Note: the PDK is modified. The flow below ran on ASAP7 with modified .lib files, in which the cells' delays, pin capacitances and power were randomly rescaled. The results are therefore not those of the original ASAP7. The other PDK files (.lef, .gds, wire RC) are unchanged.

**src/rtl/sd_cmd_engine.sv**
```systemverilog
// sd_cmd_engine: SD-host CMD-line engine.
//   Takes a command index, argument and response type from the host and
//   frames the 40-bit token {01, index, argument} for the PHY. It then waits
//   for the response frame, with a cycle timeout and automatic re-send, and
//   returns the unpacked response together with its status flags.
// Ports:
//   clock, reset         rising-edge clock, synchronous active-high reset
//   new_command          host request, sampled only when idle
//   cmd_index/argument   command fields, captured on accept
//   resp_type            00 none, 01 short+index check, 10 long, 11 short
//   timeout_value        response wait limit in cycles (0 = forever)
//   serial_ready         PHY has finished shifting out the token
//   strobe_in / cmd_in   PHY response frame strobe and data
//   busy                 command in flight
//   strobe_out / cmd_out token to the PHY
//   ack_out              acknowledge of a received frame (same cycle)
//   response             unpacked response
//   command_complete     one-cycle completion pulse
//   command_timeout      sticky: final attempt timed out
//   command_index_error  sticky: short-checked index mismatch
//   retry_count          re-sends used by the current or last command
module sd_cmd_engine #(
    parameter int ARG_W     = 32,
    parameter int TIMEOUT_W = 16,
    parameter int MAX_RETRY = 2
) (
    input  logic                 clock,
    input  logic                 reset,
    input  logic                 new_command,
    input  logic [5:0]           cmd_index,
    input  logic [ARG_W-1:0]     cmd_argument,
    input  logic [1:0]           resp_type,
    input  logic [TIMEOUT_W-1:0] timeout_value,
    input  logic                 serial_ready,
    input  logic                 strobe_in,
    input  logic [135:0]         cmd_in,
    output logic                 busy,
    output logic                 strobe_out,
    output logic [ARG_W+7:0]     cmd_out,
    output logic                 ack_out,
    output logic [127:0]         response,
    output logic                 command_complete,
    output logic                 command_timeout,
    output logic                 command_index_error,
    output logic [3:0]           retry_count
);

    typedef enum logic [1:0] {IDLE, SEND, WAIT_RESP, DONE} state_t;

    localparam logic [1:0] RESP_NONE  = 2'b00;
    localparam logic [1:0] RESP_SHORT = 2'b01;
    localparam logic [1:0] RESP_LONG  = 2'b10;

    state_t               state;
    logic [5:0]           idx_q;
    logic [1:0]           rtype_q;
    logic [TIMEOUT_W-1:0] tmo_q;
    logic [TIMEOUT_W-1:0] wait_cnt;
    logic [TIMEOUT_W-1:0] cnt_inc;
    logic                 expire;

    // The counter holds the number of completed WAIT_RESP cycles, so the
    // cycle in which it would step to tmo_q is the last one allowed.
    assign cnt_inc = wait_cnt + TIMEOUT_W'(1);
    assign expire  = (tmo_q != '0) && (cnt_inc == tmo_q);

    // Acknowledge the frame in the very cycle it is presented.
    assign ack_out = (state == WAIT_RESP) && strobe_in;

    always_ff @(posedge clock) begin
        if (reset) begin
            state               <= IDLE;
            idx_q               <= '0;
            rtype_q             <= '0;
            tmo_q               <= '0;
            wait_cnt            <= '0;
            busy                <= 1'b0;
            strobe_out          <= 1'b0;
            cmd_out             <= '0;
            response            <= '0;
            command_complete    <= 1'b0;
            command_timeout     <= 1'b0;
            command_index_error <= 1'b0;
            retry_count         <= '0;
        end else begin
            unique case (state)
                IDLE: begin
                    if (new_command) begin
                        idx_q               <= cmd_index;
                        rtype_q             <= resp_type;
                        tmo_q               <= timeout_value;
                        cmd_out             <= {2'b01, cmd_index, cmd_argument};
                        response            <= '0;
                        command_timeout     <= 1'b0;
                        command_index_error <= 1'b0;
                        retry_count         <= '0;
                        busy                <= 1'b1;
                        strobe_out          <= 1'b1;
                        state               <= SEND;
                    end
                end
                SEND: begin
                    if (serial_ready) begin
                        strobe_out <= 1'b0;
                        wait_cnt   <= '0;
                        if (rtype_q == RESP_NONE) begin
                            command_complete <= 1'b1;
                            state            <= DONE;
                        end else begin
                            state <= WAIT_RESP;
                        end
                    end
                end
                WAIT_RESP: begin
                    wait_cnt <= cnt_inc;
                    // A frame arriving on the expiry cycle takes priority.
                    if (strobe_in) begin
                        if (rtype_q == RESP_LONG)
                            response <= {8'h00, cmd_in[127:8]};
                        else
                            response <= {96'h0, cmd_in[39:8]};
                        if (rtype_q == RESP_SHORT && cmd_in[45:40] != idx_q)
                            command_index_error <= 1'b1;
                        command_complete <= 1'b1;
                        state            <= DONE;
                    end else if (expire) begin
                        if (retry_count < 4'(MAX_RETRY)) begin
                            retry_count <= retry_count + 4'd1;
                            wait_cnt    <= '0;
                            strobe_out  <= 1'b1;
                            state       <= SEND;
                        end else begin
                            command_timeout  <= 1'b1;
                            command_complete <= 1'b1;
                            state            <= DONE;
                        end
                    end
                end
                DONE: begin
                    command_complete <= 1'b0;
                    busy             <= 1'b0;
                    state            <= IDLE;
                end
                default: state <= IDLE;
            endcase
        end
    end

endmodule

```
**config.mk**
```make
export PLATFORM = asap7
export DESIGN_NAME = sd_cmd_engine
export DESIGN_NICKNAME = d
export VERILOG_FILES = /design/src/rtl/sd_cmd_engine.sv
export SDC_FILE = /design/constraint.sdc
export NUM_CORES = 1
export LEC_CHECK = 0
export BC_NLDM_LIB_FILES = /design/modified/asap7sc7p5t_AO_RVT_FF_nldm_211120.lib /design/modified/asap7sc7p5t_INVBUF_RVT_FF_nldm_220122.lib /design/modified/asap7sc7p5t_OA_RVT_FF_nldm_211120.lib /design/modified/asap7sc7p5t_SIMPLE_RVT_FF_nldm_211120.lib /design/modified/asap7sc7p5t_SEQ_RVT_FF_nldm_220123.lib
export BUFFER_PORTS_ARGS = -buffer_cell BUFx2_ASAP7_75t_R
export CORE_MARGIN = 2
export CORE_UTILIZATION = 40
export CORNER = BC
export CTS_CLUSTER_DIAMETER = 15
export CTS_CLUSTER_SIZE = 24
export DETAILED_ROUTE_END_ITERATION = 6
export PLACE_DENSITY = 0.73
export SLEW_MARGIN = 20
export SYNTH_ARGS = -nofsm -noshare
export SYNTH_HDL_FRONTEND = slang
export SYNTH_SLANG_ARGS = --single-unit
```
**constraint.sdc**
```tcl
# times in ps, capacitances in fF
create_clock -name clock -period 690 [get_ports clock]
set_clock_uncertainty 5 [all_clocks]
set_input_delay 138 -clock clock [delete_from_list [all_inputs] [get_ports clock]]
set_output_delay 138 -clock clock [all_outputs]
set_load 5 [all_outputs]
```
**asap7_excerpts/config.mk**
```make
# Some lines of asap7/config.mk
# A value set with ?= is a default, which the design's own settings replace.
export DONT_USE_CELLS          = *x1p*_ASAP7* *xp*_ASAP7*
export DONT_USE_CELLS          += SDF* ICG*
export MIN_ROUTING_LAYER       ?= M2
export MIN_CLK_ROUTING_LAYER   ?= M4
export MAX_ROUTING_LAYER       ?= M7
```
**asap7_excerpts/tech.lef**
```lef
# Some lines of asap7/lef/asap7_tech_1x_201209.lef
LAYER M1
  TYPE ROUTING ;
  DIRECTION VERTICAL ;
  PITCH 0.036 ;
  WIDTH 0.018 ;
END M1
LAYER M2
  TYPE ROUTING ;
  DIRECTION HORIZONTAL ;
  WIDTH 0.018 ;
  PITCH 0.045 0.036 ;
END M2
LAYER M3
  TYPE ROUTING ;
  DIRECTION VERTICAL ;
  PITCH 0.036 ;
  WIDTH 0.018 ;
END M3
LAYER M4
  TYPE ROUTING ;
  DIRECTION HORIZONTAL ;
  PITCH 0.048 ;
  WIDTH 0.024 ;
END M4
LAYER M5
  TYPE ROUTING ;
  DIRECTION VERTICAL ;
  PITCH 0.048 ;
  WIDTH 0.024 ;
END M5
LAYER M6
  TYPE ROUTING ;
  DIRECTION HORIZONTAL ;
  PITCH 0.064 ;
  WIDTH 0.032 ;
END M6
LAYER M7
  TYPE ROUTING ;
  DIRECTION VERTICAL ;
  PITCH 0.064 ;
  WIDTH 0.032 ;
  TYPE ROUTING ;
  DIRECTION VERTICAL ;
END M7
# Some lines of asap7/lef/asap7sc7p5t_28_R_1x_220121a.lef
SITE asap7sc7p5t
  CLASS CORE ;
  SIZE 0.054 BY 0.270 ;
END asap7sc7p5t
```
**asap7_excerpts/setRC.tcl**
```tcl
# Some lines of asap7/setRC.tcl
# kohm/um and fF/um, for estimates until the routed wires are extracted.
set_layer_rc -layer M2 -resistance 4.62311E-02 -capacitance 1.84542E-01
set_layer_rc -layer M3 -resistance 3.63251E-02 -capacitance 1.53955E-01
set_layer_rc -layer M4 -resistance 2.03083E-02 -capacitance 1.89434E-01
set_layer_rc -layer M5 -resistance 1.93005E-02 -capacitance 1.71593E-01
set_layer_rc -layer M6 -resistance 1.18619E-02 -capacitance 1.76146E-01
set_layer_rc -layer M7 -resistance 1.25311E-02 -capacitance 1.47030E-01
set_wire_rc -signal -resistance 3.23151E-02 -capacitance 1.73323E-01
set_wire_rc -clock -resistance 5.13971E-02 -capacitance 1.44549E-01
```
**asap7_excerpts/modified/cells.lib**
```liberty
/* Modified .lib (not the original ASAP7 values) */
/* Excerpt of the modified library that the flow read. Cells: for some kinds of gate, the type with
   the most total area after synthesis (run 1). Some cells of the worst setup path after layout (run
   1) are included. Delay tables are given for some arcs of that path, cut to the rows and columns
   near its slews and loads. The other tables are samples, cut to their first index points. Units
   and nominal conditions, the same in each file, are given once. Other cells, attributes and tables
   are omitted. */
/* /design/modified/asap7sc7p5t_AO_RVT_FF_nldm_211120.lib (modified) */
library (asap7sc7p5t_AO_RVT_FF_nldm_211120) {
  delay_model : table_lookup;
  capacitive_load_unit (1,ff);
  leakage_power_unit : "1pW";
  time_unit : "1ps";
  voltage_unit : "1V";
  nom_voltage : 0.77;
  lu_table_template (delay_template_7x7_x1) {
    variable_1 : input_net_transition;
    variable_2 : total_output_net_capacitance;
  }
  cell (AO21x1_ASAP7_75t_R) {
    area : 0.08748;
    leakage_power () {
      value : 52.4897;
    }
    pin (Y) {
      direction : output;
      function : "(A1 * A2) + (B)";
      timing () {
        related_pin : "A1";
        timing_sense : positive_unate;
        timing_type : combinational;
        cell_rise (delay_template_7x7_x1) {
          index_1 ("5, 10, 20");
          index_2 ("0.72, 1.44");
          values ( \
            "10.9519, 12.9723", \
            "11.7317, 13.7554", \
            "13.0228, 15.0835" \
          );
        }
      }
    }
    pin (A1) {
      direction : input;
      capacitance : 0.75641;
      rise_capacitance : 0.75641;
      fall_capacitance : 0.746148;
    }
    pin (A2) {
      direction : input;
      capacitance : 0.773691;
      rise_capacitance : 0.773691;
      fall_capacitance : 0.773481;
    }
    pin (B) {
      direction : input;
      capacitance : 0.774045;
      rise_capacitance : 0.764718;
      fall_capacitance : 0.774045;
    }
  }
}
/* /design/modified/asap7sc7p5t_INVBUF_RVT_FF_nldm_220122.lib (modified) */
library (asap7sc7p5t_INVBUF_RVT_FF_nldm_211120) {
  lu_table_template (delay_template_7x7_x1) {
    variable_1 : input_net_transition;
    variable_2 : total_output_net_capacitance;
  }
  power_lut_template (power_template_7x7_x1) {
    variable_1 : input_transition_time;
    variable_2 : total_output_net_capacitance;
  }
  cell (BUFx2_ASAP7_75t_R) {
    area : 0.0729;
    leakage_power () {
      value : 47.8382;
    }
    pin (Y) {
      direction : output;
      function : "A";
    }
    pin (A) {
      direction : input;
      capacitance : 0.652057;
      rise_capacitance : 0.652057;
      fall_capacitance : 0.651678;
    }
  }
  cell (BUFx3_ASAP7_75t_R) {
    area : 0.08748;
    pin (Y) {
      direction : output;
      function : "A";
      timing () {
        related_pin : "A";
        timing_sense : positive_unate;
        timing_type : combinational;
        cell_fall (delay_template_7x7_x1) {
          index_1 ("20, 40, 80");
          index_2 ("23.04, 46.08");
          values ( \
            "23.511, 35.4946", \
            "26.8411, 38.8311", \
            "31.4988, 43.5162" \
          );
        }
      }
    }
    pin (A) {
      direction : input;
      capacitance : 0.78367;
      rise_capacitance : 0.783504;
      fall_capacitance : 0.78367;
    }
  }
  cell (INVx1_ASAP7_75t_R) {
    area : 0.04374;
    leakage_power () {
      value : 24.7883;
    }
    pin (Y) {
      direction : output;
      function : "!A";
      timing () {
        related_pin : "A";
        timing_sense : negative_unate;
        timing_type : combinational;
        cell_rise (delay_template_7x7_x1) {
          index_1 ("5, 10");
          index_2 ("0.72, 1.44, 2.88");
          values ( \
            "4.11845, 5.68443, 8.75088", \
            "5.29046, 7.01793, 10.0706" \
          );
        }
      }
      internal_power () {
        related_pin : "A";
        rise_power (power_template_7x7_x1) {
          index_1 ("5, 10");
          index_2 ("0.72, 1.44, 2.88");
          values ( \
            "0.188898, 0.194547, 0.199183", \
            "0.181876, 0.185276, 0.188718" \
          );
        }
      }
    }
    pin (A) {
      direction : input;
      capacitance : 0.690553;
      rise_capacitance : 0.690515;
      fall_capacitance : 0.690553;
    }
  }
}
/* /design/modified/asap7sc7p5t_OA_RVT_FF_nldm_211120.lib (modified) */
library (asap7sc7p5t_OA_RVT_FF_nldm_211120) {
  lu_table_template (delay_template_7x7_x1) {
    variable_1 : input_net_transition;
    variable_2 : total_output_net_capacitance;
  }
  power_lut_template (power_template_7x7_x1) {
    variable_1 : input_transition_time;
    variable_2 : total_output_net_capacitance;
  }
  cell (OA21x2_ASAP7_75t_R) {
    area : 0.10206;
    leakage_power () {
      value : 93.5305;
    }
    pin (Y) {
      direction : output;
      function : "(A1 * B) + (A2 * B)";
      timing () {
        related_pin : "A2";
        timing_sense : positive_unate;
        timing_type : combinational;
        cell_fall (delay_template_7x7_x1) {
          index_1 ("160, 320");
          index_2 ("1.44, 2.88");
          values ( \
            "36.2806, 38.7875", \
            "48.1121, 50.9072" \
          );
        }
      }
      internal_power () {
        related_pin : "B";
        when : "(!A1 * A2)";
        rise_power (power_template_7x7_x1) {
          index_1 ("5, 10, 20");
          index_2 ("1.44, 2.88, 5.76");
          values ( \
            "0.168036, 0.175812, 0.184478", \
            "0.16347, 0.17073, 0.179856", \
            "0.159789, 0.164985, 0.168185" \
          );
        }
      }
    }
    pin (A1) {
      direction : input;
      capacitance : 0.630724;
      rise_capacitance : 0.622322;
      fall_capacitance : 0.630724;
    }
    pin (A2) {
      direction : input;
      capacitance : 0.66146;
      rise_capacitance : 0.66146;
      fall_capacitance : 0.661389;
    }
    pin (B) {
      direction : input;
      capacitance : 0.649047;
      rise_capacitance : 0.649047;
      fall_capacitance : 0.641837;
    }
  }
}
/* /design/modified/asap7sc7p5t_SIMPLE_RVT_FF_nldm_211120.lib (modified) */
library (asap7sc7p5t_SIMPLE_RVT_FF_nldm_250407) {
  lu_table_template (delay_template_7x7) {
    variable_1 : input_net_transition;
    variable_2 : total_output_net_capacitance;
  }
  cell (AND3x1_ASAP7_75t_R) {
    area : 0.08748;
    cell_leakage_power : 44.4928;
    leakage_power () {
      value : 44.4928;
    }
    pin (Y) {
      direction : output;
      function : "(A * B * C)";
      timing () {
        related_pin : "C";
        timing_sense : positive_unate;
        timing_type : combinational;
        cell_fall (delay_template_7x7) {
          index_1 ("5, 10");
          index_2 ("1.44, 2.88, 5.76, 11.52");
          values ( \
            "14.9801, 18.9344, 26.513, 41.4707", \
            "16.8601, 20.8227, 28.4039, 43.3736" \
          );
        }
      }
    }
    pin (A) {
      direction : input;
      capacitance : 0.666388;
      rise_capacitance : 0.66547;
      fall_capacitance : 0.666388;
    }
    pin (B) {
      direction : input;
      capacitance : 0.624696;
      rise_capacitance : 0.624696;
      fall_capacitance : 0.613302;
    }
    pin (C) {
      direction : input;
      capacitance : 0.658325;
      rise_capacitance : 0.658325;
      fall_capacitance : 0.646148;
    }
  }
  cell (NAND2x1_ASAP7_75t_R) {
    area : 0.08748;
    cell_leakage_power : 75.9437;
    leakage_power () {
      value : 75.9437;
    }
    pin (Y) {
      direction : output;
      function : "(!A) + (!B)";
      timing () {
        related_pin : "A";
        timing_sense : negative_unate;
        timing_type : combinational;
        cell_rise (delay_template_7x7) {
          index_1 ("5, 10");
          index_2 ("0.72, 1.44");
          values ( \
            "6.66925, 8.39119", \
            "8.07882, 9.81105" \
          );
        }
      }
    }
    pin (A) {
      direction : input;
      capacitance : 1.54294;
      rise_capacitance : 1.54294;
      fall_capacitance : 1.49479;
    }
    pin (B) {
      direction : input;
      capacitance : 1.54519;
      rise_capacitance : 1.54288;
      fall_capacitance : 1.54519;
    }
  }
  cell (NOR2x1_ASAP7_75t_R) {
    area : 0.08748;
    cell_leakage_power : 26.1476;
    leakage_power () {
      value : 26.1476;
    }
    pin (Y) {
      direction : output;
      function : "(!A * !B)";
      timing () {
        related_pin : "B";
        timing_sense : negative_unate;
        timing_type : combinational;
        cell_rise (delay_template_7x7) {
          index_1 ("10, 20");
          index_2 ("0.72, 1.44");
          values ( \
            "5.95411, 7.63838", \
            "7.38619, 9.64103" \
          );
        }
      }
    }
    pin (A) {
      direction : input;
      capacitance : 1.41627;
      rise_capacitance : 1.36858;
      fall_capacitance : 1.41627;
    }
    pin (B) {
      direction : input;
      capacitance : 1.43545;
      rise_capacitance : 1.43545;
      fall_capacitance : 1.4329;
    }
  }
  cell (OR2x2_ASAP7_75t_R) {
    area : 0.08748;
    pin (Y) {
      direction : output;
      function : "(A) + (B)";
      timing () {
        related_pin : "B";
        timing_sense : positive_unate;
        timing_type : combinational;
        cell_fall (delay_template_7x7) {
          index_1 ("20, 40, 80");
          index_2 ("11.52, 23.04");
          values ( \
            "40.0483, 55.8671", \
            "45.7061, 61.5528", \
            "53.4121, 69.4527" \
          );
        }
      }
    }
    pin (A) {
      direction : input;
      capacitance : 0.608566;
      rise_capacitance : 0.595202;
      fall_capacitance : 0.608566;
    }
    pin (B) {
      direction : input;
      capacitance : 0.606365;
      rise_capacitance : 0.606365;
      fall_capacitance : 0.605759;
    }
  }
  cell (OR3x1_ASAP7_75t_R) {
    area : 0.08748;
    cell_leakage_power : 48.7805;
    leakage_power () {
      value : 48.7805;
    }
    pin (Y) {
      direction : output;
      function : "(A) + (B) + (C)";
    }
    pin (A) {
      direction : input;
      capacitance : 0.692917;
      rise_capacitance : 0.692917;
      fall_capacitance : 0.691615;
    }
    pin (B) {
      direction : input;
      capacitance : 0.649978;
      rise_capacitance : 0.637548;
      fall_capacitance : 0.649978;
    }
    pin (C) {
      direction : input;
      capacitance : 0.685044;
      rise_capacitance : 0.671153;
      fall_capacitance : 0.685044;
    }
  }
  cell (TIELOx1_ASAP7_75t_R) {
    area : 0.04374;
    cell_leakage_power : 1.58422;
    leakage_power () {
      value : 1.58422;
    }
    pin (L) {
      direction : output;
      function : "0";
    }
  }
  cell (XNOR2x2_ASAP7_75t_R) {
    area : 0.16038;
    cell_leakage_power : 95.7063;
    leakage_power () {
      value : 95.7063;
    }
    pin (Y) {
      direction : output;
      function : "(A * B) + (!A * !B)";
      timing () {
        related_pin : "A";
        timing_sense : non_unate;
        timing_type : combinational;
        cell_rise (delay_template_7x7) {
          index_1 ("5, 10, 20");
          index_2 ("1.44, 2.88, 5.76");
          values ( \
            "15.9662, 17.7121, 20.8466", \
            "16.8558, 18.6059, 21.7373", \
            "18.4129, 20.1608, 23.3002" \
          );
        }
      }
    }
    pin (A) {
      direction : input;
      capacitance : 1.37444;
      rise_capacitance : 1.3663;
      fall_capacitance : 1.37444;
    }
    pin (B) {
      direction : input;
      capacitance : 1.28821;
      rise_capacitance : 1.28821;
      fall_capacitance : 1.16614;
    }
  }
}
/* /design/modified/asap7sc7p5t_SEQ_RVT_FF_nldm_220123.lib (modified) */
library (asap7sc7p5t_SEQ_RVT_FF_nldm_220123) {
  lu_table_template (delay_template_7x7) {
    variable_1 : input_net_transition;
    variable_2 : total_output_net_capacitance;
  }
  power_lut_template (passive_power_template_7x1) {
    variable_1 : input_transition_time;
  }
  cell (DFFHQNx1_ASAP7_75t_R) {
    area : 0.2916;
    leakage_power () {
      value : 84.3909;
    }
    pin (QN) {
      direction : output;
      function : "IQN";
      timing () {
        related_pin : "CLK";
        timing_sense : non_unate;
        timing_type : rising_edge;
        cell_rise (delay_template_7x7) {
          index_1 ("5, 10");
          index_2 ("0.72, 1.44");
          values ( \
            "22.9533, 25.2186", \
            "24.0229, 26.2611" \
          );
        }
      }
    }
    pin (CLK) {
      direction : input;
      capacitance : 0.762135;
      rise_capacitance : 0.755476;
      fall_capacitance : 0.762135;
      internal_power () {
        when : "(!D * !QN)";
        fall_power (passive_power_template_7x1) {
          index_1 ("5, 10, 20");
          values ( \
            "0.744537, 0.738527, 0.733178" \
          );
        }
      }
    }
    pin (D) {
      direction : input;
      capacitance : 0.907171;
      rise_capacitance : 0.907171;
      fall_capacitance : 0.904114;
    }
    ff (IQN,IQNN) {
      clocked_on : "CLK";
      next_state : "!D";
    }
  }
}
```
The following results are with the modified .lib, not the original.
Yosys cells after proc, flatten, opt, wreduce, memory -nomap -nowiden
Cells that the tools add are included.
{ "totals": {"reg_bits": 218, "latch_bits": 0, "ram_bits": 0, "rom_bits": 0, "inputBits": 197, "word_cells": 95, "memories": 0} }
{ "op_classes": {"n_addsub": 2, "n_mul": 0, "div": 0, "n_lt_le_gt_ge": 1, "n_eq_ne": 18, "shift": 0, "mux": 40, "bitwise_logic": 0, "n_reduce_logical": 21} }
{ "ops": {"columns": ["operator", "n"], "rows": [
  ["two-way mux 128 bit", 2],
  ["one-hot mux 128 bit (2 select lines)", 1],
  ["two-way mux 120 bit", 1],
  ["two-way mux 16 bit", 4],
  ["one-hot mux 16 bit (2 select lines)", 1],
  ["adder 16 x 1 -> 16 bit, second input constant", 1],
  ["equality test 16 bit", 1],
  ["two-way mux 4 bit", 4],
  ["nonzero test 16 bit", 1],
  ["two-way mux 1 bit", 15],
  ["AND reduction 5 bit", 3],
  ["!= test 2 bit, second input constant", 7],
  ["two-way mux 2 bit", 5],
  ["one-hot mux 2 bit (4 select lines)", 1],
  ["one-hot mux 4 bit (2 select lines)", 1],
  ["equality test 2 bit, second input constant", 3],
  ["!= test 3 bit, second input constant", 2],
  ["!= test 6 bit", 1],
  ["one-hot mux 1 bit (2 select lines)", 3],
  ["one-hot mux 1 bit (3 select lines)", 2],
  ["AND reduction 2 bit", 3],
  ["AND reduction 3 bit", 2],
  ["AND reduction 6 bit", 1],
  ["nonzero test 2 bit", 3],
  ["other kinds (8)", 14]
]} }

Depth between registers and ports, before layout
Gate-level depths: netlist (run 1).
{ "logic_depth": {"depth_word": 6, "ltp_mapped": 12, "ltp_nobuf": 8} }

Worst setup path before layout (run 1)
OpenSTA, ideal clock, no wires.
{ "synth_timing": {"path_type": "register to register", "startpoint": "register wait_cnt[1]", "endpoint": "register retry_count[0]", "setup_time_ps": 10.2, "arrival_ps": 308.1, "t_required_ps": 674.8, "slack_ps": 366.7, "stages_incl_launch_ff": 10, "n_path_buf": 1, "synth_period_minus_slack_ps": 323.3, "cell_sequence": "DFFHQNx1 -> OR4x2 -> BUFx6f -> OR4x2 -> XNOR2x1 -> OR5x1 -> OR5x1 -> OR4x2 -> OR3x1 -> OAI21x1"} }
{ "synth_between": {"elab_chain_len": 5} }
{ "synth_lines": {"columns": ["element", "line", "text"], "rows": [
  ["start: declaration", "58", "logic [TIMEOUT_W-1:0] wait_cnt;"],
  ["start signal: assignment", "115", "wait_cnt <= cnt_inc;"],
  ["adder 16 x 1 -> 16 bit", "64", "assign cnt_inc = wait_cnt + TIMEOUT_W'(1);"],
  ["equality test 16 bit", "65", "assign expire = (tmo_q != '0) && (cnt_inc == tmo_q);"],
  ["logical AND 1 bit", "65", null],
  ["!= test 2 bit (no line)", null, null],
  ["AND reduction 5 bit (no line)", null, null],
  ["end signal: assignment", "128", "retry_count <= retry_count + 4'd1;"],
  ["end: declaration", "45", "output logic [3:0] retry_count"]
]} }
Every way passes these cells.
A chain may end at the register's enable or synchronous reset.

Final worst setup path (run 1)
{ "layout_timing": {"startpoint": "input new_command", "endpoint": "register response[39]"} }
{ "layout_between": {"elab_chain_len": 2} }
{ "layout_lines": {"columns": ["element", "line", "text"], "rows": [
  ["start: declaration", "29", "input logic new_command,"],
  ["!= test 2 bit (no line)", null, null],
  ["AND reduction 3 bit (no line)", null, null],
  ["end signal: assignment", "119", "response <= {8'h00, cmd_in[127:8]};"],
  ["end signal: assignment", "121", "response <= {96'h0, cmd_in[39:8]};"],
  ["end: declaration", "41", "output logic [127:0] response,"]
]} }
Every way passes these cells.

Cells and area after synthesis (run 1), for the excerpt's cell types
{ "synth_cells_by_type": {"columns": ["lib_cell", "n", "total_area_um2"], "rows": [
  ["DFFHQNx1", 204, 59.486],
  ["INVx1", 289, 12.641],
  ["OA21x2", 100, 10.206],
  ["OR3x1", 104, 9.098],
  ["NOR2x1", 96, 8.398],
  ["BUFx2", 90, 6.561],
  ["AO21x1", 60, 5.249],
  ["OR2x2", 50, 4.374],
  ["AND3x1", 46, 4.024],
  ["XNOR2x2", 14, 2.245],
  ["NAND2x1", 23, 2.012],
  ["BUFx3", 3, 0.262],
  ["TIELOx1", 1, 0.044],
  ["other types (21)", 160, 18.269],
  ["total", 1240, 142.869]
]} }

Cell delays on the worst setup path of the routed design (run 1)
Loads are pin plus wire capacitance. Wire resistance can move a delay away from a plain table lookup.
{ "layout_launch": {"path_type": "input to register", "input_arrival_ps": 138.0} }
{ "layout_arcs": {"columns": ["lib_cell", "pins", "edge_in_out", "wire_delay_in_ps", "input_transition_ps", "load_fF", "cell_delay_ps", "out_arrival_ps"], "rows": [
  ["BUFx2", "A -> Y", "fall -> fall", 0.2, 0.5, 4.05, 10.2, 148.4],
  ["AND3x1", "C -> Y", "fall -> fall", 0.6, 9.7, 3.78, 22.9, 171.9],
  ["BUFx3", "A -> Y", "fall -> fall", 0.1, 24.6, 37.16, 23.6, 195.6],
  ["OR2x2", "B -> Y", "fall -> fall", 1.1, 50.2, 19.18, 56.0, 252.7],
  ["BUFx6f", "A -> Y", "fall -> fall", 5.9, 67.4, 82.68, 23.3, 281.9],
  ["OA21x2", "A2 -> Y", "fall -> fall", 76.7, 241.2, 1.63, 42.6, 401.1],
  ["NOR2x1", "B -> Y", "fall -> rise", 0.2, 12.3, 0.97, 6.9, 408.2]
]} }
{ "layout_path_end": {"arrival_ps": 408.3, "t_required_ps": 721.0, "slack_ps": 312.7} }

The following results are with the modified .lib, not the original.
==> impl_metrics.env, run 1 <==
export IMPL_rsz0062_at_grt="no"
export IMPL_final_hold_viol_count=0
export IMPL_finalSetupTns_ps=0
export IMPL_worst_slew_margin_rel_pct=22.7
export IMPL_yosysSeqAreaShare_pct=41.6
export IMPL_grt_pass1_vias=9937
export IMPL_r2r_setup_slack_ps=324
export IMPL_power_uw=945
export IMPL_ant_nets=0
export IMPL_clock_path_buffers=3
export IMPL_dr_pass1_iters=4
export IMPL_cts_resized=0
export IMPL_antenna_cells=0
export IMPL_synth_distinct_cells=34
export IMPL_endpoint_kind="register"
export IMPL_outcome="completed"
export IMPL_reg2reg_from="wait_cnt[2]$_SDFFE_PP0P_"
export IMPL_worstMarginPinSlew_ps=247
export IMPL_syn_inst=1240
export IMPL_ir_drop_uv=2010
export IMPL_cts_clk_slew_worst_paths_ps=17
export IMPL_grt_pass1_wl_um=5490
export IMPL_die_area_um2=524
export IMPL_cts_tree="done"
export IMPL_routedWlPerCell_um=2.23
export IMPL_powerDensity_nw_per_um2=5600
export IMPL_numCtsBuffers=12
export IMPL_fin_crit_sh_pct=54.7
export IMPL_drc=0
export IMPL_io_pins=375
export IMPL_min_delay_start="command_complete$_SDFFE_PP0P_"
export IMPL_finalMaxSlewViolations=0
export IMPL_via_per_inst=6.60
export IMPL_cap_viol_max_count=0
export IMPL_fmax_mhz=2650
export IMPL_finalCriticalPeriod_ps=377
export IMPL_final_cell_mix="BUFx2 (349), INVx1 (289), DFFHQNx1 (204)"
export IMPL_syn_area_um2=143
export IMPL_final_core_util_pct=48.1
export IMPL_root_buffer="BUFx4"
export IMPL_nFillCells=1839
export IMPL_dieHeight_um=22.9
export IMPL_core_um2=351
export IMPL_min_path_cells=1
export IMPL_cts_sinks=204
export IMPL_gp_congestion=0.571
export IMPL_yosys_warnings=1
export IMPL_fin_nets=1719
export IMPL_dp_hpwl_um=2770
export IMPL_r2r_end="wait_cnt[8]$_SDFFE_PP0P_"
export IMPL_cp_max_fo=99
export IMPL_cts_hold_buf=0
export IMPL_worstSkewPairLatency_ps=47
export IMPL_synth_seq_cells=204
export IMPL_drtIter0Drc=239
export IMPL_die_x_um=22.9
export IMPL_initial_core_util_pct=40.7
export IMPL_setup_viol=0
export IMPL_crit_arrival_ps=408
export IMPL_min_path_type="register to register"
export IMPL_overflow=0
export IMPL_io_buffers=349
export IMPL_synth_area_per_cell_um2=0.115
export IMPL_fp_row_count=69
export IMPL_r2r_cells=8
export IMPL_groute_usage_overall_pct=8.00
export IMPL_cts_setup_buffers=0
export IMPL_cts_max_level=1
export IMPL_leakage_nw=70.1
export IMPL_layout_drive_gt1_share_pct=42.8
export IMPL_path_class="input port to register"
export IMPL_routed_wirelength_um=3710
export IMPL_worstHoldEndpoint="command_complete$_SDFFE_PP0P_"
export IMPL_grt_max_degree=100
export IMPL_mostFrequentLayoutCell="BUFx2"
export IMPL_dr_total_vias=10949
export IMPL_startpoint_type="input port"
export IMPL_cp_data_required_time_ps=721
export IMPL_areaGrowthSynthToFinish_pct=18.1
==> sequential cells by signal, summed over array words and instances, names as in the netlist <==
signal               cells
strobe_out               1
rtype_q                  2
tmo_q                   16
idx_q                    5
command_index_error      1
command_complete         1
cmd_out                 34
state                    2
response               120
retry_count              4
wait_cnt                16
busy                     1
command_timeout          1
==> report_power, final <==
group	leakage [nW]	internal, mW	switching [mW]	total, mW
sequential	18.7	0.481	0.0136	0.494
clock	1.14	0.0704	0.184	0.255
combinational	50.3	0.0765	0.120	0.197
total	70.1	0.627	0.318	0.945
==> layout make-up <==
type	instances	area (µm²)	area share (%)
clock buffers	13	2.06	1.22
clock inverters	1	0.408	0.242
inverters	289	12.6	7.49
multi-input cells	650	63.6	37.7
flip-flops and latches	204	59.5	35.3
well taps	138	4.02	2.38
tie cells	9	0.394	0.233
repair buffers	356	26.2	15.5
==> critical path, stage by stage <==
cell and delay (ps):
BUFx2 10, AND3x1 23, BUFx3 24, OR2x2 56, BUFx6f 23, OA21x2 43
NOR2x1 7
==> worst max path at each step <==
stage / startpoint / to / slack (ps)
after detailed placement: strobe_in / response[110]$_SDFFE_PP0P_ / 317
final: new_command / response[39]$_SDFFE_PP0P_ / 313
after CTS: wait_cnt[2]$_SDFFE_PP0P_ / wait_cnt[8]$_SDFFE_PP0P_ / 328
after global routing: wait_cnt[2]$_SDFFE_PP0P_ / wait_cnt[8]$_SDFFE_PP0P_ / 319
after global placement: strobe_in / response[110]$_SDFFE_PP0P_ / 317
after floorplan: wait_cnt[1]$_SDFFE_PP0P_ / retry_count[0]$_SDFFE_PP0P_ / 367
==> cells in the mapped netlist <==
library cell  number  area, µm²
AND2x2            36       3.15
AND3x1            46       4.02
AND4x1             6      0.612
AND4x2             2      0.233
AND5x1             3      0.350
AO21x1            60       5.25
AO221x1            1      0.146
AO22x1             5      0.656
AO32x1             2      0.233
AOI211x1           2      0.350
AOI21x1            2      0.233
AOI221x1           1      0.204
BUFx2             90       6.56
BUFx3              3      0.262
BUFx4f             1      0.117
BUFx6f             2      0.292
DFFHQNx1         204       59.5
INVx1            289       12.6
NAND2x1           23       2.01
NOR2x1            96       8.40
NOR3x1             2      0.321
OA211x2           63       7.35
OA21x2           100       10.2
OAI21x1            5      0.583
OR2x2             50       4.37
OR3x1            104       9.10
OR3x2              1      0.102
OR4x1              7      0.714
OR4x2              4      0.467
OR5x1              6      0.700
TIELOx1            1     0.0437
XNOR2x1            1      0.175
XNOR2x2           14       2.25
XOR2x2             8       1.28
==> stage by stage <==
| step | setup WS, ps | cell area, µm² | cells | hold slack, ps |
|---|---|---|---|---|
| floorplan | 367 | 143 | 1248 | 24.0 |
| global placement | 317 | 166 | 1646 | 24.9 |
| detailed placement | 317 | 166 | 1646 | 25.2 |
| CTS | 328 | 169 | 1660 | 25.3 |
| global route | 319 | 169 | 1660 | 26.5 |
| finish | 313 | 169 | 1660 | 25.1 |
==> logic make-up (layout without fill, tap and decap cells) <==
group | after synthesis | in the layout | synth area share [%]
other | 1 | 9 | 0.0306
flip-flops | 204 | 204 | 41.6
XOR/XNOR | 23 | 23 | 2.59
AO/OA/AOI/OAI | 241 | 241 | 17.6
buffers and inverters | 385 | 659 | 13.9
AND/OR/NAND/NOR | 386 | 386 | 24.2
==> per-layer routing <==
metal | GRT usage (%) | vias to the layer above | routed length [µm]
M3 | 13.9 | 736 | 1490
M2 | 17.5 | 5598 | 1430
M6 | 0 | 0 | 0
M5 | 3.65 | 0 | 296
M4 | 4.56 | 193 | 493
M7 | 0 | - | 0
M1 | - | 4422 | -
(Power assumes the default switching activity.)
==> run 2: changes to the inputs <==
Settings changed: ABC_AREA set to 1, PLACE_DENSITY 0.73 to 0.76.
Clock period 690 ps to 340 ps, I/O delays scaled along.
The following results are with the modified .lib, not the original.
==> impl_metrics.env, run 2 <==
export IMPL_path_class="register to register"
export IMPL_fmax_mhz=3400
export IMPL_io_buffers=349
export IMPL_internal_power_mw=1.62
export IMPL_root_buffer="BUFx4"
export IMPL_worstMarginPinSlew_ps=156
export IMPL_wl_m3_um=1500
export IMPL_final_cell_mix="BUFx2 (349), INVx1 (238), DFFHQNx1 (204)"
export IMPL_swShare_pct=38.8
export IMPL_synth_area_leader_cell="DFFHQNx1"
export IMPL_startpoint_type="register"
export IMPL_mostFrequentLayoutCell="BUFx2"
export IMPL_cp_max_fo=98
export IMPL_fin_area_um2=164
export IMPL_worstSkewPairLatency_ps=47
export IMPL_io_pins=375
export IMPL_power_frac_seq_pct=44.5
export IMPL_groute_usage_overall_pct=8.44
export IMPL_min_path_cells=1
export IMPL_synthTopCellsByCount="INVx1 (240), DFFHQNx1 (204), OA211x2 (126)"
export IMPL_synth_seq_cells=204
export IMPL_fin_nets=1595
export IMPL_synth_distinct_cells=29
export IMPL_via_per_inst=6.85
export IMPL_rsz0062_at_grt="no"
export IMPL_routed_wirelength_um=3700
export IMPL_syn_area_um2=136
export IMPL_min_path_type="register to register"
export IMPL_final_hold_viol_count=0
export IMPL_worstHoldEndpoint="command_index_error$_SDFFE_PP0P_"
export IMPL_grt_max_degree=116
export IMPL_areaGrowthSynthToFinish_pct=20.4
export IMPL_cts_sinks=204
export IMPL_ant_nets=0
export IMPL_ys_flop_type="DFFHQNx1"
export IMPL_drc=0
export IMPL_power_frac_clock_pct=19.6
export IMPL_reg2reg_from="state[0]$_SDFFE_PP0P_"
export IMPL_cts_hold_buf=0
export IMPL_final_core_util_pct=49.4
export IMPL_endpoint_kind="register"
export IMPL_r2r_cells=9
export IMPL_cts_resized=0
export IMPL_fin_crit_sh_pct=86.6
export IMPL_drtIter0Drc=216
export IMPL_layout_drive_gt1_share_pct=49.1
export IMPL_crit_arrival_ps=334
export IMPL_antenna_cells=0
export IMPL_m2_length_um=1370
export IMPL_async_reset_ff_share_pct=0
export IMPL_gp_congestion=0.589
export IMPL_fp_row_count=67
export IMPL_dr_pass1_iters=4
export IMPL_highest_layer="M5"
export IMPL_cap_viol_max_count=0
export IMPL_dieHeight_um=22.5
export IMPL_finalSetupTns_ps=0
export IMPL_min_delay_start="command_index_error$_SDFFE_PP0P_"
export IMPL_yosys_top_cells_area="DFFHQNx1 (44%), OA211x2 (11%), OA21x2 (9.1%)"
export IMPL_cts_tree="done"
export IMPL_dpl_cell_area_um2=161
export IMPL_numCtsBuffers=12
export IMPL_finalMaxSlewViolations=0
export IMPL_switchingPower_mw=1.03
export IMPL_yosys_warnings=1
export IMPL_yosysSeqAreaShare_pct=43.7
export IMPL_cts_clk_slew_worst_paths_ps=17
export IMPL_top_regs="response x120, cmd_out x34"
export IMPL_dp_hpwl_um=2830
export IMPL_die_x_um=22.5
export IMPL_cts_max_level=1
export IMPL_ir_drop_uv=5460
export IMPL_die_area_um2=504
export IMPL_outcome="completed"
export IMPL_syn_inst=1094
export IMPL_synth_area_per_cell_um2=0.125
export IMPL_leakage_nw=63.0
export IMPL_grt_pass1_vias=9566
export IMPL_cp_data_required_time_ps=380
export IMPL_r2r_end="response[6]$_SDFFE_PP0P_"
export IMPL_clock_path_buffers=3
export IMPL_combPwrFrac_pct=35.9
export IMPL_power_mw=2.65
export IMPL_cts_setup_buffers=0
export IMPL_worst_slew_margin_rel_pct=51.3
export IMPL_overflow=0
export IMPL_synth_top_area_share_pct=43.7
export IMPL_nFillCells=1733
export IMPL_largest_register="response"
export IMPL_fin_hold_ws_ps=21.8
export IMPL_grt_pass1_wl_um=5490
export IMPL_wl_m4_um=573
export IMPL_powerDensity_nw_per_um2=16200
export IMPL_core_um2=332
export IMPL_initial_core_util_pct=41.0
export IMPL_yosysMostFrequentCell="INVx1"
export IMPL_largest_reg_flops=120
export IMPL_dr_total_vias=10500
export IMPL_finalCriticalPeriod_ps=294
export IMPL_routedWlPerCell_um=2.42
export IMPL_setup_viol=0
export IMPL_r2r_setup_slack_ps=46
## run 2: cell count changes after synthesis, moves of 12 or more
cell	delta
NOR2x1	-45
XNOR2x2	-13
XOR2x2	+13
AND2x2	-19
NOR3x1	+12
INVx1	-49
AO21x1	+65
OA211x2	+63
OR3x1	-104
OR2x2	-50
OA21x2	+21
AND3x1	-42
## run 2: layout make-up
type | count | area [µm²] | share of cell area, %
Multi-Input combinational cell | 561 | 59.5 | 36.3
Sequential cell | 204 | 59.5 | 36.3
Timing Repair Buffer | 369 | 27.7 | 16.9
Inverter | 241 | 10.6 | 6.45
Tap cell | 134 | 3.91 | 2.38
Clock buffer | 13 | 2.06 | 1.25
Clock inverter | 1 | 0.408 | 0.249
Tie cell | 9 | 0.394 | 0.240
## run 2: how the worst max path moves through the flow
stage	from	end	slack, ps
final	state[0]$_SDFFE_PP0P_	response[6]$_SDFFE_PP0P_	46
after floorplan	wait_cnt[1]$_SDFFE_PP0P_	wait_cnt[6]$_SDFFE_PP0P_	101
after detailed placement	wait_cnt[0]$_SDFFE_PP0P_	wait_cnt[2]$_SDFFE_PP0P_	77
after CTS	wait_cnt[0]$_SDFFE_PP0P_	wait_cnt[14]$_SDFFE_PP0P_	78
after global placement	wait_cnt[0]$_SDFFE_PP0P_	wait_cnt[1]$_SDFFE_PP0P_	79
after global routing	state[0]$_SDFFE_PP0P_	response[6]$_SDFFE_PP0P_	45
## run 2: critical path, cell delays in order, from the launching register on
cell and delay (ps):
DFFHQNx1 38, INVx1 19, NOR2x1 12, INVx2 13, NOR2x1 23, NOR2x2 31
INVx2 16, BUFx6f 13, BUFx16f 14, OA211x2 44
## run 2: cell families (layout without fill, tap and decap cells)
kind of cell / Yosys count / after routing / share of synthesized area (%)
simple gates: 130 / 130 / 9.60
xor+xnor: 25 / 25 / 2.98
buf+inv: 328 / 624 / 12.7
compound gates: 406 / 406 / 31.0
other cells: 1 / 9 / 0.0321
flops: 204 / 204 / 43.7
## run 2: power groups by stage
stage / Combinational (mW) / Clock, mW / Sequential, mW
global placement: 0.942 / 0 / 1.22
global route: 0.994 / 0.552 / 1.19
floorplan: 0.745 / 0 / 1.21
detailed placement: 0.947 / 0 / 1.22
finish: 0.951 / 0.520 / 1.18
CTS: 0.951 / 0.529 / 1.18
## run 2: metrics by stage
step           instances  setup slack, ps
6_report            1532             45.6
3_3_place_gp        1517             79.2
4_1_cts             1531             77.5
2_1_floorplan       1102              101
5_1_grt             1532             45.3
3_5_place_dp        1517             76.5
## run 2: routing by layer
metal / track usage, % / vias up
M2: 18.8 / 5393
M7: 0 / -
M1: - / 4107
M6: 0 / 0
M4: 4.86 / 209
M5: 3.40 / 0
M3: 14.7 / 791
==> run 3: changes to the inputs <==
Settings changed: CORE_ASPECT_RATIO set to 0.75.
The following results are with the modified .lib, not the original.
==> impl_metrics.env, run 3 (same netlist as run 2, synthesis figures left out) <==
export IMPL_outcome="completed"
export IMPL_clock_path_buffers=3
export IMPL_largest_register="response"
export IMPL_crit_arrival_ps=306
export IMPL_groute_usage_overall_pct=8.40
export IMPL_wl_m4_um=638
export IMPL_grt_pass1_wl_um=5500
export IMPL_rsz0062_at_grt="no"
export IMPL_grt_max_degree=63
export IMPL_fp_row_count=58
export IMPL_finalSetupTns_ps=0
export IMPL_areaGrowthSynthToFinish_pct=19.6
export IMPL_fin_nets=1592
export IMPL_die_x_um=25.3
export IMPL_final_cell_mix="BUFx2 (349), INVx1 (238), DFFHQNx1 (204)"
export IMPL_numCtsBuffers=12
export IMPL_mostFrequentLayoutCell="BUFx2"
export IMPL_ir_drop_uv=8500
export IMPL_r2r_cells=8
export IMPL_endpoint_kind="register"
export IMPL_drc=0
export IMPL_dr_total_vias=10564
export IMPL_root_buffer="BUFx4"
export IMPL_dieHeight_um=20.0
export IMPL_stdcell_count=1511
export IMPL_fmax_mhz=3690
export IMPL_m2_length_um=1290
export IMPL_via_per_inst=6.99
export IMPL_ant_nets=0
export IMPL_finalCriticalPeriod_ps=271
export IMPL_core_um2=332
export IMPL_startpoint_type="register"
export IMPL_path_class="register to register"
export IMPL_dp_cells=1497
export IMPL_dr_pass1_iters=5
export IMPL_initial_core_util_pct=41.0
export IMPL_cp_max_fo=47
export IMPL_antenna_cells=0
export IMPL_routed_wirelength_um=3710
export IMPL_cts_setup_buffers=0
export IMPL_layout_drive_gt1_share_pct=49.0
export IMPL_cts_max_level=1
export IMPL_wl_m3_um=1500
export IMPL_overflow=0
export IMPL_cts_clk_slew_worst_paths_ps=20
export IMPL_min_path_type="register to register"
export IMPL_setup_viol=0
export IMPL_cap_viol_max_count=0
export IMPL_worstMarginPinSlew_ps=162
export IMPL_final_hold_viol_count=0
export IMPL_largest_reg_flops=120
export IMPL_cts_tree="done"
export IMPL_worst_slew_margin_rel_pct=49.4
export IMPL_routedWlPerCell_um=2.46
export IMPL_cts_hold_buf=0
export IMPL_min_path_cells=1
export IMPL_io_buffers=349
export IMPL_fin_crit_sh_pct=79.6
export IMPL_powerDensity_nw_per_um2=16300
export IMPL_io_pins=375
export IMPL_finalMaxSlewViolations=0
export IMPL_fin_hold_ws_ps=21.9
export IMPL_dp_hpwl_um=2860
export IMPL_top_regs="response x120, cmd_out x34"
export IMPL_die_area_um2=506
export IMPL_grt_pass1_vias=9621
export IMPL_cts_sinks=204
export IMPL_leakage_nw=62.6
export IMPL_worstSkewPairLatency_ps=48
export IMPL_cts_resized=0
export IMPL_drtIter0Drc=263
export IMPL_cp_data_required_time_ps=375
export IMPL_gp_congestion=0.574
[run 3: cell count changes in the layout (fill, tap and decap cells not counted)]
| cell | before | now |
|---|---|---|
| BUFx3 | 14 | 13 |
| BUFx6f | 5 | 4 |
| BUFx16f | 1 | 0 |
[run 3: layout make-up]
cell class	instances	area [µm²]
Sequential cell	204	59.5
Timing Repair Buffer	366	27.2
Inverter	241	10.6
Clock inverter	1	0.408
Clock buffer	13	2.06
Multi-Input combinational cell	561	59.5
Tap cell	116	3.38
Tie cell	9	0.394
Fill cell	1641	169
[run 3: per-stage QoR]
step / util, % / setup slack (ps) / cell area, µm² / total power, mW
final: 49.0 / 69.3 / 163 / 2.65
after global routing: 49.0 / 61.5 / 163 / 2.73
after CTS: 49.0 / 78.1 / 163 / 2.67
after detailed placement: 48.3 / 72.7 / 161 / 2.17
after global placement: 48.3 / 73.9 / 161 / 2.16
after floorplan: - / 101 / 137 / 1.95
[run 3: where the power goes]
| group | leakage [nW] | switching (mW) | internal (mW) |
|---|---|---|---|
| registers | 18.5 | 0.0526 | 1.13 |
| logic | 42.9 | 0.601 | 0.350 |
| clock network | 1.14 | 0.378 | 0.143 |
[run 3: final timing paths]
| check | from | end | slack (ps) |
|---|---|---|---|
| worst max-delay path | state[0]$_SDFFE_PP0P_ | response[39]$_SDFFE_PP0P_ | 69 |
| worst min-delay path | command_index_error$_SDFFE_PP0P_ | command_index_error$_SDFFE_PP0P_ | 22 |
| worst max register to register | state[0]$_SDFFE_PP0P_ | response[39]$_SDFFE_PP0P_ | 69 |
| worst min register to register | command_index_error$_SDFFE_PP0P_ | command_index_error$_SDFFE_PP0P_ | 22 |
[run 3: per-layer routing]
| metal | global-route usage, % | share of wire, % | up-vias |
|---|---|---|---|
| M1 | - | - | 4101 |
| M2 | 17.7 | 35 | 5435 |
| M3 | 14.4 | 40 | 819 |
| M4 | 6.09 | 17 | 207 |
| M5 | 3.57 | 7.5 | 2 |
| M6 | 0 | 0 | 0 |
| M7 | 0 | 0 | - |
[run 3: critical path, stage by stage, from the launching register on]
cell,delay [ps]
DFFHQNx1,39
INVx1,18
NOR2x1,13
INVx2,12
NOR2x1,24
NOR2x2,30
INVx2,50
BUFx6f,19
OA211x2,25
